## src/rtl/cp_rca_seq_pkg.sv

```systemverilog
// ============================================================================
// Module   : cp_rca_seq_pkg
// Brief    : Shared types and constants for the nibble-serial add/sub sequencer.
// Revision : 1.0
// ============================================================================
`default_nettype none

package cp_rca_seq_pkg;

    localparam int NIB_W = 4;

    typedef enum logic [1:0] {
        ST_IDLE = 2'd0,
        ST_RUN  = 2'd1,
        ST_DONE = 2'd2
    } state_t;

    // Smallest width that can count 0..value-1 (minimum 1 bit).
    function automatic int clog2(input int value);
        int w;
        w = 1;
        for (int i = 1; i < 31; i++) begin
            if ((1 << i) < value) begin
                w = i + 1;
            end
        end
        return w;
    endfunction

endpackage

`default_nettype wire

```

## src/rtl/cp_rca_4b.sv

```systemverilog
// ============================================================================
// Module   : cp_rca_4b
// Brief    : 4-bit ripple-carry adder slice shared by the sequencer.
// Revision : 1.0
// ============================================================================
`default_nettype none

module cp_rca_4b
    import cp_rca_seq_pkg::*;
(
    input  logic [NIB_W-1:0] i_a,
    input  logic [NIB_W-1:0] i_b,
    input  logic             i_ci,
    output logic [NIB_W-1:0] o_s,
    output logic             o_co
);

    logic w_carry;

    always_comb begin
        w_carry = i_ci;
        o_s     = '0;
        for (int i = 0; i < NIB_W; i++) begin
            o_s[i]  = i_a[i] ^ i_b[i] ^ w_carry;
            w_carry = (i_a[i] & i_b[i]) | (w_carry & (i_a[i] ^ i_b[i]));
        end
        o_co = w_carry;
    end

endmodule

`default_nettype wire

```

## src/rtl/cp_rca_seq_ctrl.sv

```systemverilog
// ============================================================================
// Module   : cp_rca_seq_ctrl
// Brief    : Multi-nibble add/subtract over one shared 4-bit ripple adder,
//            one nibble per clock, LSB first. Subtract gated by CP_RCA_SEQ_SUB_EN.
// Revision : 1.0
// ============================================================================
`default_nettype none

module cp_rca_seq_ctrl
    import cp_rca_seq_pkg::*;
#(
    parameter int NIBBLES = 4
)
(
    input  logic                     i_clk,
    input  logic                     i_rst,
    input  logic                     i_start,
    input  logic [NIB_W*NIBBLES-1:0] i_a,
    input  logic [NIB_W*NIBBLES-1:0] i_b,
    input  logic                     i_sub,
    output logic                     o_busy,
    output logic                     o_done,
    output logic [NIB_W*NIBBLES-1:0] o_s,
    output logic                     o_cy,
    output logic                     o_ovf
);

    localparam int              C_W        = NIB_W * NIBBLES;
    localparam int              C_CNT_W    = clog2(NIBBLES);
    localparam logic [C_CNT_W-1:0] C_CNT_LAST = C_CNT_W'(NIBBLES - 1);

    state_t             r_state;
    logic [C_CNT_W-1:0] r_cnt;
    logic [C_W-1:0]     r_a;
    logic [C_W-1:0]     r_b;
    logic [C_W-1:0]     r_sum;
    logic               r_carry;
    logic               r_a_msb;
    logic               r_b_msb;
    logic               r_busy;
    logic               r_done;
    logic [C_W-1:0]     r_s;
    logic               r_cy_out;
    logic               r_ovf;

    logic               w_sub_eff;
    logic [C_W-1:0]     w_b_eff;
    logic [NIB_W-1:0]   w_a_nib;
    logic [NIB_W-1:0]   w_b_nib;
    logic [NIB_W-1:0]   w_nib_s;
    logic               w_nib_co;
    logic [C_W-1:0]     w_sum_next;

`ifdef CP_RCA_SEQ_SUB_EN
    assign w_sub_eff = i_sub;
    assign w_b_eff   = i_sub ? ~i_b : i_b;
`else
    logic w_unused_sub;
    assign w_unused_sub = i_sub;
    assign w_sub_eff    = 1'b0;
    assign w_b_eff      = i_b;
`endif

    assign w_a_nib = r_a[NIB_W*int'(r_cnt) +: NIB_W];
    assign w_b_nib = r_b[NIB_W*int'(r_cnt) +: NIB_W];

    cp_rca_4b u_rca (
        .i_a  (w_a_nib),
        .i_b  (w_b_nib),
        .i_ci (r_carry),
        .o_s  (w_nib_s),
        .o_co (w_nib_co)
    );

    // Working sum with the current nibble merged in, so the final edge can
    // publish the complete result without an extra cycle.
    always_comb begin
        w_sum_next = r_sum;
        w_sum_next[NIB_W*int'(r_cnt) +: NIB_W] = w_nib_s;
    end

    always_ff @(posedge i_clk) begin
        if (i_rst) begin
            r_state  <= ST_IDLE;
            r_cnt    <= '0;
            r_a      <= '0;
            r_b      <= '0;
            r_sum    <= '0;
            r_carry  <= 1'b0;
            r_a_msb  <= 1'b0;
            r_b_msb  <= 1'b0;
            r_busy   <= 1'b0;
            r_done   <= 1'b0;
            r_s      <= '0;
            r_cy_out <= 1'b0;
            r_ovf    <= 1'b0;
        end else begin
            case (r_state)
                ST_IDLE, ST_DONE: begin
                    r_done <= 1'b0;
                    if (i_start) begin
                        r_state <= ST_RUN;
                        r_busy  <= 1'b1;
                        r_cnt   <= '0;
                        r_a     <= i_a;
                        r_b     <= w_b_eff;
                        r_carry <= w_sub_eff;
                        r_a_msb <= i_a[C_W-1];
                        r_b_msb <= w_b_eff[C_W-1];
                    end else begin
                        r_state <= ST_IDLE;
                    end
                end
                ST_RUN: begin
                    r_sum   <= w_sum_next;
                    r_carry <= w_nib_co;
                    r_cnt   <= r_cnt + 1'b1;
                    if (r_cnt == C_CNT_LAST) begin
                        r_state  <= ST_DONE;
                        r_busy   <= 1'b0;
                        r_done   <= 1'b1;
                        r_s      <= w_sum_next;
                        r_cy_out <= w_nib_co;
                        r_ovf    <= (r_a_msb == r_b_msb) && (w_nib_s[NIB_W-1] != r_a_msb);
                    end
                end
                default: begin
                    r_state <= ST_IDLE;
                    r_busy  <= 1'b0;
                    r_done  <= 1'b0;
                end
            endcase
        end
    end

    assign o_busy = r_busy;
    assign o_done = r_done;
    assign o_s    = r_s;
    assign o_cy   = r_cy_out;
    assign o_ovf  = r_ovf;

endmodule

`default_nettype wire

```

## config.mk

```make
export PLATFORM = ihp-sg13g2
export DESIGN_NAME = cp_rca_seq_ctrl
export DESIGN_NICKNAME = d
export VERILOG_FILES = /design/src/rtl/cp_rca_seq_pkg.sv /design/src/rtl/cp_rca_4b.sv /design/src/rtl/cp_rca_seq_ctrl.sv
export SDC_FILE = /design/constraint.sdc
export NUM_CORES = 1
export LEC_CHECK = 0
export ABC_CLOCK_PERIOD_IN_PS = 1400
export BUFFER_PORTS_ARGS = -buffer_cell sg13g2_buf_2
export CORE_MARGIN = 30
export CORE_UTILIZATION = 45
export CTS_BUF_LIST = sg13g2_buf_4 sg13g2_buf_8
export CTS_CLUSTER_SIZE = 4
export DETAILED_ROUTE_END_ITERATION = 8
export PLACE_DENSITY = 0.74
export SLEW_MARGIN = 15
export SYNTH_ARGS = -nofsm -noshare
export SYNTH_HDL_FRONTEND = slang
export SYNTH_SLANG_ARGS = --single-unit
```

## constraint.sdc

```tcl
create_clock -name i_clk -period 1.4 [get_ports i_clk]
set_input_delay 0.42 -clock i_clk [delete_from_list [all_inputs] [get_ports i_clk]]
set_output_delay 0.42 -clock i_clk [all_outputs]
set_load 0.02 [all_outputs]
```

==> parameters.txt, run 1 <==
Parameter                              Value

Run status
  Run status    finished with violations
  Failing checks    fanout limit

Floorplan
  Standard-cell row count    30
  Ports    56
  Die Area    around 31000 um^2
  Die X    roughly 180 um
  Die extent in y    ~180 um
  Placeable core region    13100 um^2
  Initial core utilization    a little under half
  Number of well-tap cells placed    0

Place
  Worst slack, placed    -0.0296 ns
  Buffers on Ports    54
  Count of placed standard cells including taps    roughly 490
  HPWL after detailed placement    8950 um
  Final Wtd Congestion    0.515
  Total placed instance area    slightly above 7000 um^2

GRT
  Via count of the first global-routing pass    slightly below 3000
  All-layer global routing usage    5.13%
  Number of antenna violations at the first check in global routing    0
  Wire length of the first global-routing pass    about 18000 um
  Largest net degree at the start of global routing    17
  Grt total ovfl    0

CTS
  CTS clk-pin slew, worst paths    around 0.030 ns
  Clock root buffer master    sg13g2_buf_4
  Sink count of the clock tree    slightly below 70
  Worst-skew pair later-pin latency    between 0.3 and 0.4 ns
  Cts bufs inserted    17
  CTS Buffer Depth    2
  Clock tree from TritonCTS    done
  CTS HTree Levels    4

Yosys
  Avg Cell Area, Syn    around 17 um^2
  Main combinational cell family by area after synthesis    simple AND/OR/NAND/NOR gates
  Number of warnings printed during yosys synthesis    1
  Distinct cells, synth    27
  Mux cell area share after synthesis    5.67%
  Basic-gate share of the synthesized area counting and, or, nand and nor cells    19.2%
  Xor/xnor cell area share of the yosys netlist    under 10%
  Post-synthesis sequential element count    69
  Portion of the post-synthesis area used by sequential elements    56.2%
  Number of standard cells after synthesis    between 300 and 400
  Post-synthesis instance area    roughly 6000 um^2
  Post-synthesis compound-gate area fraction    about an eighth

Setup path
  Worst Path Class, Setup    register to register
  CP Max Fanout    8
  Data arrival time of the worst path    between 1.5 and 2 ns
  Kind of end point of the critical path    register
  Max stage delay on crit path    roughly 0.24 ns
  Element type at the critical path start    register
  Crit path max-delay cell type    sg13g2_mux4_1
  Register-to-register path setup slack    about 0.021 ns
  Sequence of cells on the critical path    buf_16 > mux4_1 > xnor2_1 > nor2_1 > a221oi_1 > buf_2 > a221oi_1 > nor3_2
  Data required time of the worst path    1.61 ns
  Most numerous cell on the critical path    sg13g2_a221oi_1

Cells and area
  Antenna cells    0
  Final cell count without fillers    approximately 530
  Fraction of final layout cells sized beyond drive strength 1    approximately 17%
  Syn-to-layout area delta    28.3%
  Post-layout nets    about 550
  Post-route standard cell area excluding fillers    approximately 7700 um^2

Route
  Via-per-instance ratio    roughly 5.1
  Antenna Violating Nets Remaining    0
  1st-iter DRT viols    just under 90
  Wire length reported by the detailed router    between 10000 and 15000 um
  Routed len/inst    ~21 um
  Drt pass-1 iters    4
  Total DRC errors in the routed layout    0
  Total via count in the routed design    roughly 2700

Timing
  Final max-slew violation count    0
  Max-fanout violation count    1
  Period utilisation layout    about 98%
  Worst Tran Pin Value    0.261 ns
  Setup-violating endpoint count in the final report    0
  Number of endpoints with negative hold slack in the final report    0
  Clk_skew    0.00240 ns
  Clock period minus worst slack    1.38 ns
  Peak Freq    approximately 0.73 GHz
  Post-route worst setup slack    between 0.02 and 0.025 ns
  RSZ-0062 raised after global routing    true
  Max transition margin    between 80% and 90%

Power
  VDD IR-drop max    about 6.5 mV
  Pwr/cell area    approximately 590 nW/um^2
  Static leakage power    368 nW

Worst hold path
  Hold crit path type    input port to register

Job
  Max-capacitance violation count    0
## placed cells by master, fill, tap and decap left out, drive strengths merged
cell,synthesis,layout
mux4,8,8
nand3b,1,1
nor2,18,18
dfrbpq,69,69
a21oi,67,67
nor2b,5,5
and2,5,5
nand2,99,99
xor2,1,1
buf,23,125
nand3,6,6
mux2,2,2
nor3,6,6
inv,5,16
tiehi,1,69
o21ai,9,9
or2,1,1
a22oi,2,2
a221oi,2,2
nand2b,4,4
or3,1,1
xnor2,7,7
and3,2,2
## final cells by class
class                   count  area [um^2]
multi-input cells         246         2370
flip-flops and latches     69         3380
tie cells                  69          501
clock inverters            11         59.9
inverters                   5         27.2
clock buffers              17          392
repair buffers            108          982
fillers                   724         5350
## state kept, by name, indices dropped and copies added (netlist names)
signal   count
r_sum       12
o_done       1
r_cnt        2
o_cy         1
r_carry      1
o_busy       1
o_ovf        1
r_a         16
r_state      2
o_s         16
r_b         16
## kinds of logic (layout without fill, tap and decap cells)
group | Yosys count | in the layout
muxes | 10 | 10
xor gates and xnor gates | 8 | 8
AOI/OAI and AO/OA | 80 | 80
buffers and inverters | 28 | 141
other | 1 | 69
and+or+nand+nor | 148 | 148
DFF | 69 | 69
## critical path: cells and delay by family, from the launching register on
family	cells	cell delay [ns]
muxes	1	0.24
AOI/OAI and AO/OA	2	0.22
xor gates and xnor gates	1	0.17
and+or+nand+nor	2	0.18
buffers and inverters	2	0.23
DFF	1	0.21
## worst paths after layout
path,end,cells after the start,from
worst max-delay path,o_ovf,8,r_cnt[0]
worst max register to register,o_ovf,8,r_cnt[0]
worst min-delay path,r_a[0],3,i_a[0]
worst min register to register,o_s[4],2,r_sum[4]
## through the flow
stage / hold slack (ns) / power [mW] / setup TNS (ns) / util [%]
3_5_place_dp: 0.284 / 3.13 / -0.0696 / 55.1
6_report: 0.254 / 4.56 / 0 / 59.0
4_1_cts: 0.237 / 4.59 / 0 / 58.7
2_1_floorplan: 0.271 / 3.02 / 0 / -
3_3_place_gp: 0.283 / 3.12 / 0 / 55.1
5_1_grt: 0.232 / 4.73 / -0.280 / 59.0
## layer usage
metal | share of wire (%) | track usage, % | vias to the layer above | wire [um]
Metal1 | - | - | 1506 | -
Metal3 | 44 | 8.24 | 49 | 4920
Metal2 | 53 | 12.8 | 1142 | 5960
Metal4 | 2.4 | 0 | 2 | 273
Metal5 | 0.17 | 0 | - | 19
## what timing repair did
item | CTS | global route
endpoints found under the setup margin | 10 | 15
setup buffers | 1 | 3
hold buffers | 0 | 0
resized for setup | 3 | 4
pin swaps | 3 | 7
## synthesized netlist by cell type
cell             number  area share [%]
sg13g2_buf_2          1            0.15
sg13g2_xor2_1         1            0.24
sg13g2_a221oi_1       2            0.48
sg13g2_nor2_2         1            0.18
sg13g2_xnor2_1        7             1.7
sg13g2_or2_1          1            0.15
sg13g2_mux2_1         2            0.60
sg13g2_nand3b_1       1            0.21
sg13g2_nand2b_1       4            0.60
sg13g2_a22oi_1        2            0.36
sg13g2_buf_1         20             2.4
sg13g2_nand3_1        6            0.91
sg13g2_buf_16         2             1.5
sg13g2_a21oi_1       67              10
sg13g2_mux4_1         8             5.1
sg13g2_o21ai_1        9             1.4
sg13g2_nor3_1         5            0.75
sg13g2_inv_1          5            0.45
sg13g2_nor2b_1        5            0.75
sg13g2_or3_1          1            0.21
sg13g2_nand2_1       99              12
sg13g2_tiehi          1            0.12
sg13g2_and2_1         5            0.75
sg13g2_nor3_2         1            0.27
sg13g2_nor2_1        17             2.1
sg13g2_and3_1         2            0.42
sg13g2_dfrbpq_1      69              56
## report_power, final
part	switching [mW]	total [mW]	internal (mW)
clock network	0.557	1.44	0.884
registers	0.0259	2.78	2.75
logic	0.183	0.342	0.159
(Power assumes the default switching activity.)
==> run 2, diff against run 1 <==
==> constraint.sdc (replaced) <==
create_clock -name i_clk -period 1.4 [get_ports i_clk]
set_input_delay 0.21 -clock i_clk [delete_from_list [all_inputs] [get_ports i_clk]]
set_output_delay 0.21 -clock i_clk [all_outputs]
set_load 0.02 [all_outputs]
==> run 2 against run 1 <==
  * First-iteration DRC count increased by 22%
  * Final area about the same
  * Non-clock buffer count increased by 1
  * The flow finishes with violations (fanout limit, setup timing)
  * Wire length decreased by 0.30%
  * Sequential power about the same
  * Combinational power about the same
  * Total power about the same
  * Utilization about the same
==> parameters.txt, run 2 (synthesis gave the netlist of run 1 again) <==
Parameter                              Value

Setup path
  Data arrival time of the worst path    1.61 ns (+0.02 ns)
  Kind of end point of the critical path    register
  CP Max Fanout    8 (unchanged)
  Element type at the critical path start    register
  Crit path max-delay cell type    sg13g2_mux4_1
  Worst Path Class, Setup    register to register
  Data required time of the worst path    1.60 ns (about the same)
  Most numerous cell on the critical path    sg13g2_a221oi_1
  Max stage delay on crit path    0.25 ns (about the same)
  Sequence of cells on the critical path    buf_16 > mux4_1 > xnor2_1 > inv_1 > a221oi_1 > buf_2 > a221oi_1 > nor3_2

Timing
  Aggregate negative setup slack    -0.00211 ns (-0.00211 ns)
  Clock period minus worst slack    1.40 ns (+0.0236 ns)
  Final max-slew violation count    0 (unchanged)
  Worst Tran Pin Value    0.243 ns (-0.0182 ns)
  Post-route worst setup slack    -0.00211 ns (-0.0236 ns)
  Peak Freq    0.713 GHz (-1.7%)
  Setup-violating endpoint count in the final report    1 (+1)
  RSZ-0062 raised after global routing    true
  Max transition margin    90.3% (+0.73 points)
  Max-fanout violation count    1 (unchanged)
  Clk_skew    0.00459 ns (+0.00219 ns)
  Number of endpoints with negative hold slack in the final report    0 (unchanged)
  Period utilisation layout    100% (+1.7 points)
  Worst Hold Margin    0.0479 ns (-0.206 ns)

CTS
  Cts bufs inserted    17 (unchanged)
  Cts-stage hold buffer count    0 (unchanged)
  CTS Buffer Depth    2 (unchanged)
  Clock root buffer master    sg13g2_buf_4
  CTS clk-pin slew, worst paths    0.03 ns (about the same)
  CTS HTree Levels    4 (unchanged)
  Sink count of the clock tree    69 (unchanged)
  Worst-skew pair later-pin latency    0.33 ns (about the same)
  Clock tree from TritonCTS    done

Run status
  Run status    finished with violations
  Failing checks    fanout limit, setup timing

Job
  Max-capacitance violation count    0 (unchanged)

Cells and area
  Number of fillers in the final layout    689 (-4.8%)
  Final cell count without fillers    526 (+0.19%)
  Most frequent standard cell in the layout excluding fill and tap cells    sg13g2_nand2_1
  Final design utilization    59.1% (about the same)
  Most used cells in the layout excluding fill and tap cells    sg13g2_nand2_1 (99), sg13g2_tiehi (69), sg13g2_dfrbpq_1 (68), sg13g2_a21oi_1 (65), sg13g2_buf_2 (60)
  Antenna cells    0 (unchanged)
  Area of the multi-input gates    2380 um^2 (+0.23%)
  Fraction of final layout cells sized beyond drive strength 1    16.9% (-0.41 points)
  Sequential cell area    3380 um^2 (unchanged)
  Post-layout nets    553 (+0.18%)
  Post-route standard cell area excluding fillers    7710 um^2 (about the same)
  Syn-to-layout area delta    28.3% (about the same)

GRT
  GRT Metal2 Usage    12.1% (-0.63 points)
  Highest-utilization routing layer at the global route stage    Metal2
  Global-route track usage on Metal4    0.101% (+0.10 points)
  Grt total ovfl    0 (unchanged)
  Largest net degree at the start of global routing    17 (unchanged)
  All-layer global routing usage    5.05% (-0.076 points)
  Wire length of the first global-routing pass    17600 um (-1.1%)
  Number of antenna violations at the first check in global routing    0 (unchanged)
  Metal3 routing resource usage after global routing    8.39% (+0.15 points)
  Via count of the first global-routing pass    2915 (+0.48%)

Floorplan
  Die X    176 um (unchanged)
  Standard-cell row count    30 (unchanged)
  Placeable core region    13100 um^2 (unchanged)
  Die Area    30800 um^2 (unchanged)
  Ports    56 (unchanged)
  Initial core utilization    46.0% (unchanged)
  Die extent in y    176 um (unchanged)
  Number of well-tap cells placed    0 (unchanged)

Place
  HPWL after detailed placement    8780 um (-1.9%)
  Count of placed standard cells including taps    494 (unchanged)
  Final Wtd Congestion    0.507 (-1.5%)
  Buffers on Ports    54 (unchanged)
  Total placed instance area    7180 um^2 (-0.15%)
  Worst slack, placed    -0.0176 ns (+0.0120 ns)

Route
  Antenna Violating Nets Remaining    0 (unchanged)
  Routed len/inst    21.2 um (-0.49%)
  Drt pass-1 iters    4 (unchanged)
  Wire length reported by the detailed router    11100 um (-0.30%)
  Via-per-instance ratio    5.14 (about the same)
  Total via count in the routed design    2703 (+0.15%)
  Total DRC errors in the routed layout    0 (unchanged)
  1st-iter DRT viols    109 (+22%)

Power
  Pwr/cell area    591 nW/um^2 (about the same)
  VDD IR-drop max    6.63 mV (+2.5%)
  Static leakage power    373 nW (+1.3%)
  PnR Total Power    4.56 mW (about the same)

Worst hold path
  Hold crit path type    input port to register
[run 2: changes by cell type in the layout (fill, tap and decap cells not counted)]
cell,before,now
sg13g2_buf_1,41,45
sg13g2_buf_2,62,60
sg13g2_buf_4,3,2
sg13g2_a21oi_1,66,65
sg13g2_a21oi_2,1,2
[run 2: per-layer routing]
metal / vias up / wire length (um)
Metal2: 1174 / 5990
Metal1: 1504 / -
Metal3: 25 / 5020
Metal5: - / 0
Metal4: 0 / 123
[run 2: worst max-delay path, delay by kind of cell, from the launching register on]
family	cells	cell delay [ns]
mux	1	0.25
buf+inv	3	0.30
compound gates	2	0.25
simple gates	1	0.10
xor+xnor	1	0.17
flops	1	0.21
[run 2: timing repair]
action,in CTS,in global routing
setup buffers,2,2
setup endpoints to repair,4,14
hold endpoints to repair,0,0
gates resized for setup,3,5
pin swaps,4,6
[run 2: path summary, 6_finish.rpt]
check	startpoint	to	slack (ns)	depth (start not counted)
worst max-delay path	r_cnt[0]	o_ovf	-0.002	8
worst min-delay path	i_b[5]	r_b[5]	0.05	3
worst max register to register	r_cnt[0]	o_ovf	-0.002	8
worst min register to register	o_s[7]	o_s[7]	0.29	2
[run 2: power by group]
| group | switching (mW) | total (mW) | internal [mW] |
|---|---|---|---|
| Combinational | 0.184 | 0.342 | 0.158 |
| Clock | 0.556 | 1.44 | 0.883 |
| Sequential | 0.0275 | 2.78 | 2.75 |
| Total | 0.767 | 4.56 | 3.79 |
[run 2: cell type report]
cell class,count,share of cell area (%)
clock buffers,17,5.08
clock inverters,11,0.776
inverters,5,0.353
multi-input cells,246,30.8
flip-flops and latches,69,43.8
tie cells,69,6.49
repair buffers,109,12.7
==> run 3, diff against run 2 <==
Settings changed: ABC_CLOCK_PERIOD_IN_PS 1400 to 1200, REMOVE_ABC_BUFFERS set to 1.
Clock period 1.4 ns to 1.2 ns, I/O delays scaled along.
==> run 3 against run 2 <==
  * The flow still finishes with violations (fanout limit, setup timing)
  * Total power grew 17%
  * Cell count grew 3.8%
  * Via count grew 3.4%
  * Register-to-register slack lost 0.18 ns
  * Clock skew shrank 0.00096 ns
  * Die area is the same
  * Combinational power grew 30%
  * Setup slack lost 0.18 ns
  * Utilization grew 2.4 points
  * Sequential share of layout area shrank 1.7 points
  * Critical path type unchanged
==> parameters.txt, run 3 (synthesis gave the netlist of run 1 again) <==
Parameter                              Value

Run status
  Run status    finished with violations
  Failing checks    fanout limit, setup timing

Timing
  Post-route worst setup slack    -0.183 ns (-0.180 ns)
  Max-fanout violation count    1 (unchanged)
  Period utilisation layout    115% (+15 points)
  Worst Tran Pin Value    0.355 ns (+0.112 ns)
  Clock period minus worst slack    1.38 ns (-0.0195 ns)
  Setup-violating endpoint count in the final report    19 (+18)
  Final max-slew violation count    0 (unchanged)
  Max transition margin    85.8% (-4.5 points)
  Number of endpoints with negative hold slack in the final report    0 (unchanged)
  Clk_skew    0.00362 ns (-0.000965 ns)
  RSZ-0062 raised after global routing    true
  Peak Freq    0.723 GHz (+1.4%)

Route
  Drt pass-1 iters    4 (unchanged)
  Wire length reported by the detailed router    11800 um (+6.0%)
  Antenna Violating Nets Remaining    0 (unchanged)
  Total DRC errors in the routed layout    0 (unchanged)
  Amount of wire on Metal3 after detailed routing    5100 um (+1.6%)
  Metal4 layer wire length in the routed design    380 um (+210%)
  Metal2 Wirelength    6320 um (+5.5%)
  Routed len/inst    21.6 um (+2.1%)
  Total via count in the routed design    2795 (+3.4%)
  Via-per-instance ratio    5.12 (-0.38%)
  1st-iter DRT viols    117 (+7.3%)

CTS
  Cts bufs inserted    17 (unchanged)
  Clock tree from TritonCTS    done
  Sink count of the clock tree    69 (unchanged)
  CTS clk-pin slew, worst paths    0.03 ns (about the same)
  Clock root buffer master    sg13g2_buf_4
  CTS Buffer Depth    2 (unchanged)
  Worst-skew pair later-pin latency    0.33 ns (about the same)
  CTS HTree Levels    4 (unchanged)

Setup path
  Data required time of the worst path    1.41 ns (-0.19 ns)
  Number of cells on the critical path    9 (+1)
  Sequence of cells on the critical path    buf_8 > mux4_1 > xnor2_1 > buf_2 > nor3_2 > a221oi_1 > buf_2 > a221oi_1 > nor3_2
  Crit path max-delay cell type    sg13g2_mux4_1
  Kind of end point of the critical path    register
  Buffers plus inverters on the worst setup path    3 (unchanged)
  Element type at the critical path start    register
  Max stage delay on crit path    0.24 ns (about the same)
  Data arrival time of the worst path    1.60 ns (about the same)
  Cells on worst reg2reg path    9 (+1)
  Worst path top cell family by delay    buffers and inverters
  CP Max Fanout    6 (-2)
  Worst Path Class, Setup    register to register

Cells and area
  Fraction of final layout cells sized beyond drive strength 1    21.6% (+4.7 points)
  Final design utilization    61.5% (+2.4 points)
  Post-layout nets    573 (+3.6%)
  Most used cells in the layout excluding fill and tap cells    sg13g2_nand2_1 (95), sg13g2_buf_2 (72), sg13g2_tiehi (69), sg13g2_dfrbpq_1 (68), sg13g2_a21oi_1 (58)
  Area of the multi-input gates    2430 um^2 (+2.5%)
  Antenna cells    0 (unchanged)
  Final cell count without fillers    546 (+3.8%)
  Sequential cell area    3380 um^2 (unchanged)
  Post-route standard cell area excluding fillers    8030 um^2 (+4.1%)
  Number of fillers in the final layout    696 (+1.0%)
  Syn-to-layout area delta    33.6%
  Most frequent standard cell in the layout excluding fill and tap cells    sg13g2_nand2_1

Place
  Buffers on Ports    54 (unchanged)
  Worst slack, placed    -0.230 ns (-0.212 ns)
  Total placed instance area    7280 um^2 (+1.3%)
  Final Wtd Congestion    0.524 (+3.4%)
  Count of placed standard cells including taps    500 (+1.2%)
  HPWL after detailed placement    9300 um (+5.9%)

Power
  PnR Total Power    5.36 mW (+17%)
  Static leakage power    355 nW (-4.9%)
  Pwr/cell area    667 nW/um^2 (+13%)
  VDD IR-drop max    11.3 mV (+71%)

Worst hold path
  Hold crit path type    input port to register
  Hold-critical path depth    3 (unchanged)

Floorplan
  Die Area    30800 um^2 (unchanged)
  Number of well-tap cells placed    0 (unchanged)
  Ports    56 (unchanged)
  Placeable core region    13100 um^2 (unchanged)
  Standard-cell row count    30 (unchanged)
  Die extent in y    176 um (unchanged)
  Die X    176 um (unchanged)
  Initial core utilization    46.0% (unchanged)

Job
  Max-capacitance violation count    0 (unchanged)

GRT
  Wire length of the first global-routing pass    18400 um (+4.5%)
  Number of antenna violations at the first check in global routing    0 (unchanged)
  Via count of the first global-routing pass    2967 (+1.8%)
  Largest net degree at the start of global routing    17 (unchanged)
  Grt total ovfl    0 (unchanged)
  All-layer global routing usage    5.30% (+0.25 points)
==> run 3: changes by cell type in the layout (fill, tap and decap cells not counted), moves of 2 or more <==
cell                  delta
sg13g2_buf_2            +12
sg13g2_dlygate4sd3_1     +8
sg13g2_a21oi_1           -7
sg13g2_a21oi_2           +7
sg13g2_buf_1             -4
sg13g2_nand2_1           -4
sg13g2_nand2_2           +4
sg13g2_buf_4             +3
sg13g2_buf_8             +2
==> run 3: final cells by class <==
cell class                 instances  area share (%)
timing repair buffer             129            15.4
tie                               69            6.23
clock inverter                    11           0.745
sequential                        69            42.1
inverter                           5           0.361
clock buffer                      17            4.88
multi-input combinational        246            30.3
==> run 3: path summary, 6_finish.rpt <==
path	from	end	slack (ns)
hold reg to reg	o_done	o_done	0.29
setup / recovery	r_cnt[0]	o_ovf	-0.18
hold / removal	i_b[13]	r_b[13]	0.02
setup reg to reg	r_cnt[0]	o_ovf	-0.18
==> run 3: per-stage QoR <==
step | setup TNS (ns) | hold slack [ns]
3_5_place_dp | -2.72 | 0.282
2_1_floorplan | -5.52 | 0.233
5_1_grt | -3.86 | 0.00163
6_report | -2.34 | 0.0166
3_3_place_gp | -1.58 | 0.284
4_1_cts | -2.17 | 0.000885
==> run 3: repair_timing <==
action / in CTS / in global routing
pin swaps: 16 / 10
setup endpoints to repair: 19 / 25
setup buffers: 10 / 1
gates resized for setup: 14 / 10
hold buffers: 1 / 7
endpoints found under the hold margin: 1 / 7
==> run 3: worst register-to-register path, stage by stage (launching register included) <==
cell and delay, ns:
sg13g2_dfrbpq_2 0.20, sg13g2_buf_8 0.10, sg13g2_mux4_1 0.24, sg13g2_xnor2_1 0.10
sg13g2_buf_2 0.11, sg13g2_nor3_2 0.10, sg13g2_a221oi_1 0.05, sg13g2_buf_2 0.12
sg13g2_a221oi_1 0.18, sg13g2_nor3_2 0.07
==> run 3: routing by layer <==
metal,vias up,share of wire (%),global-route usage (%)
Metal5,-,0,0
Metal1,1541,-,-
Metal2,1197,54,12.9
Metal4,0,3.2,0.144
Metal3,57,43,8.62
==> run 3: where the power goes <==
part	internal (mW)	switching [mW]	total [mW]
combinational	0.211	0.235	0.446
sequential	3.21	0.0288	3.24
clock	1.03	0.639	1.67
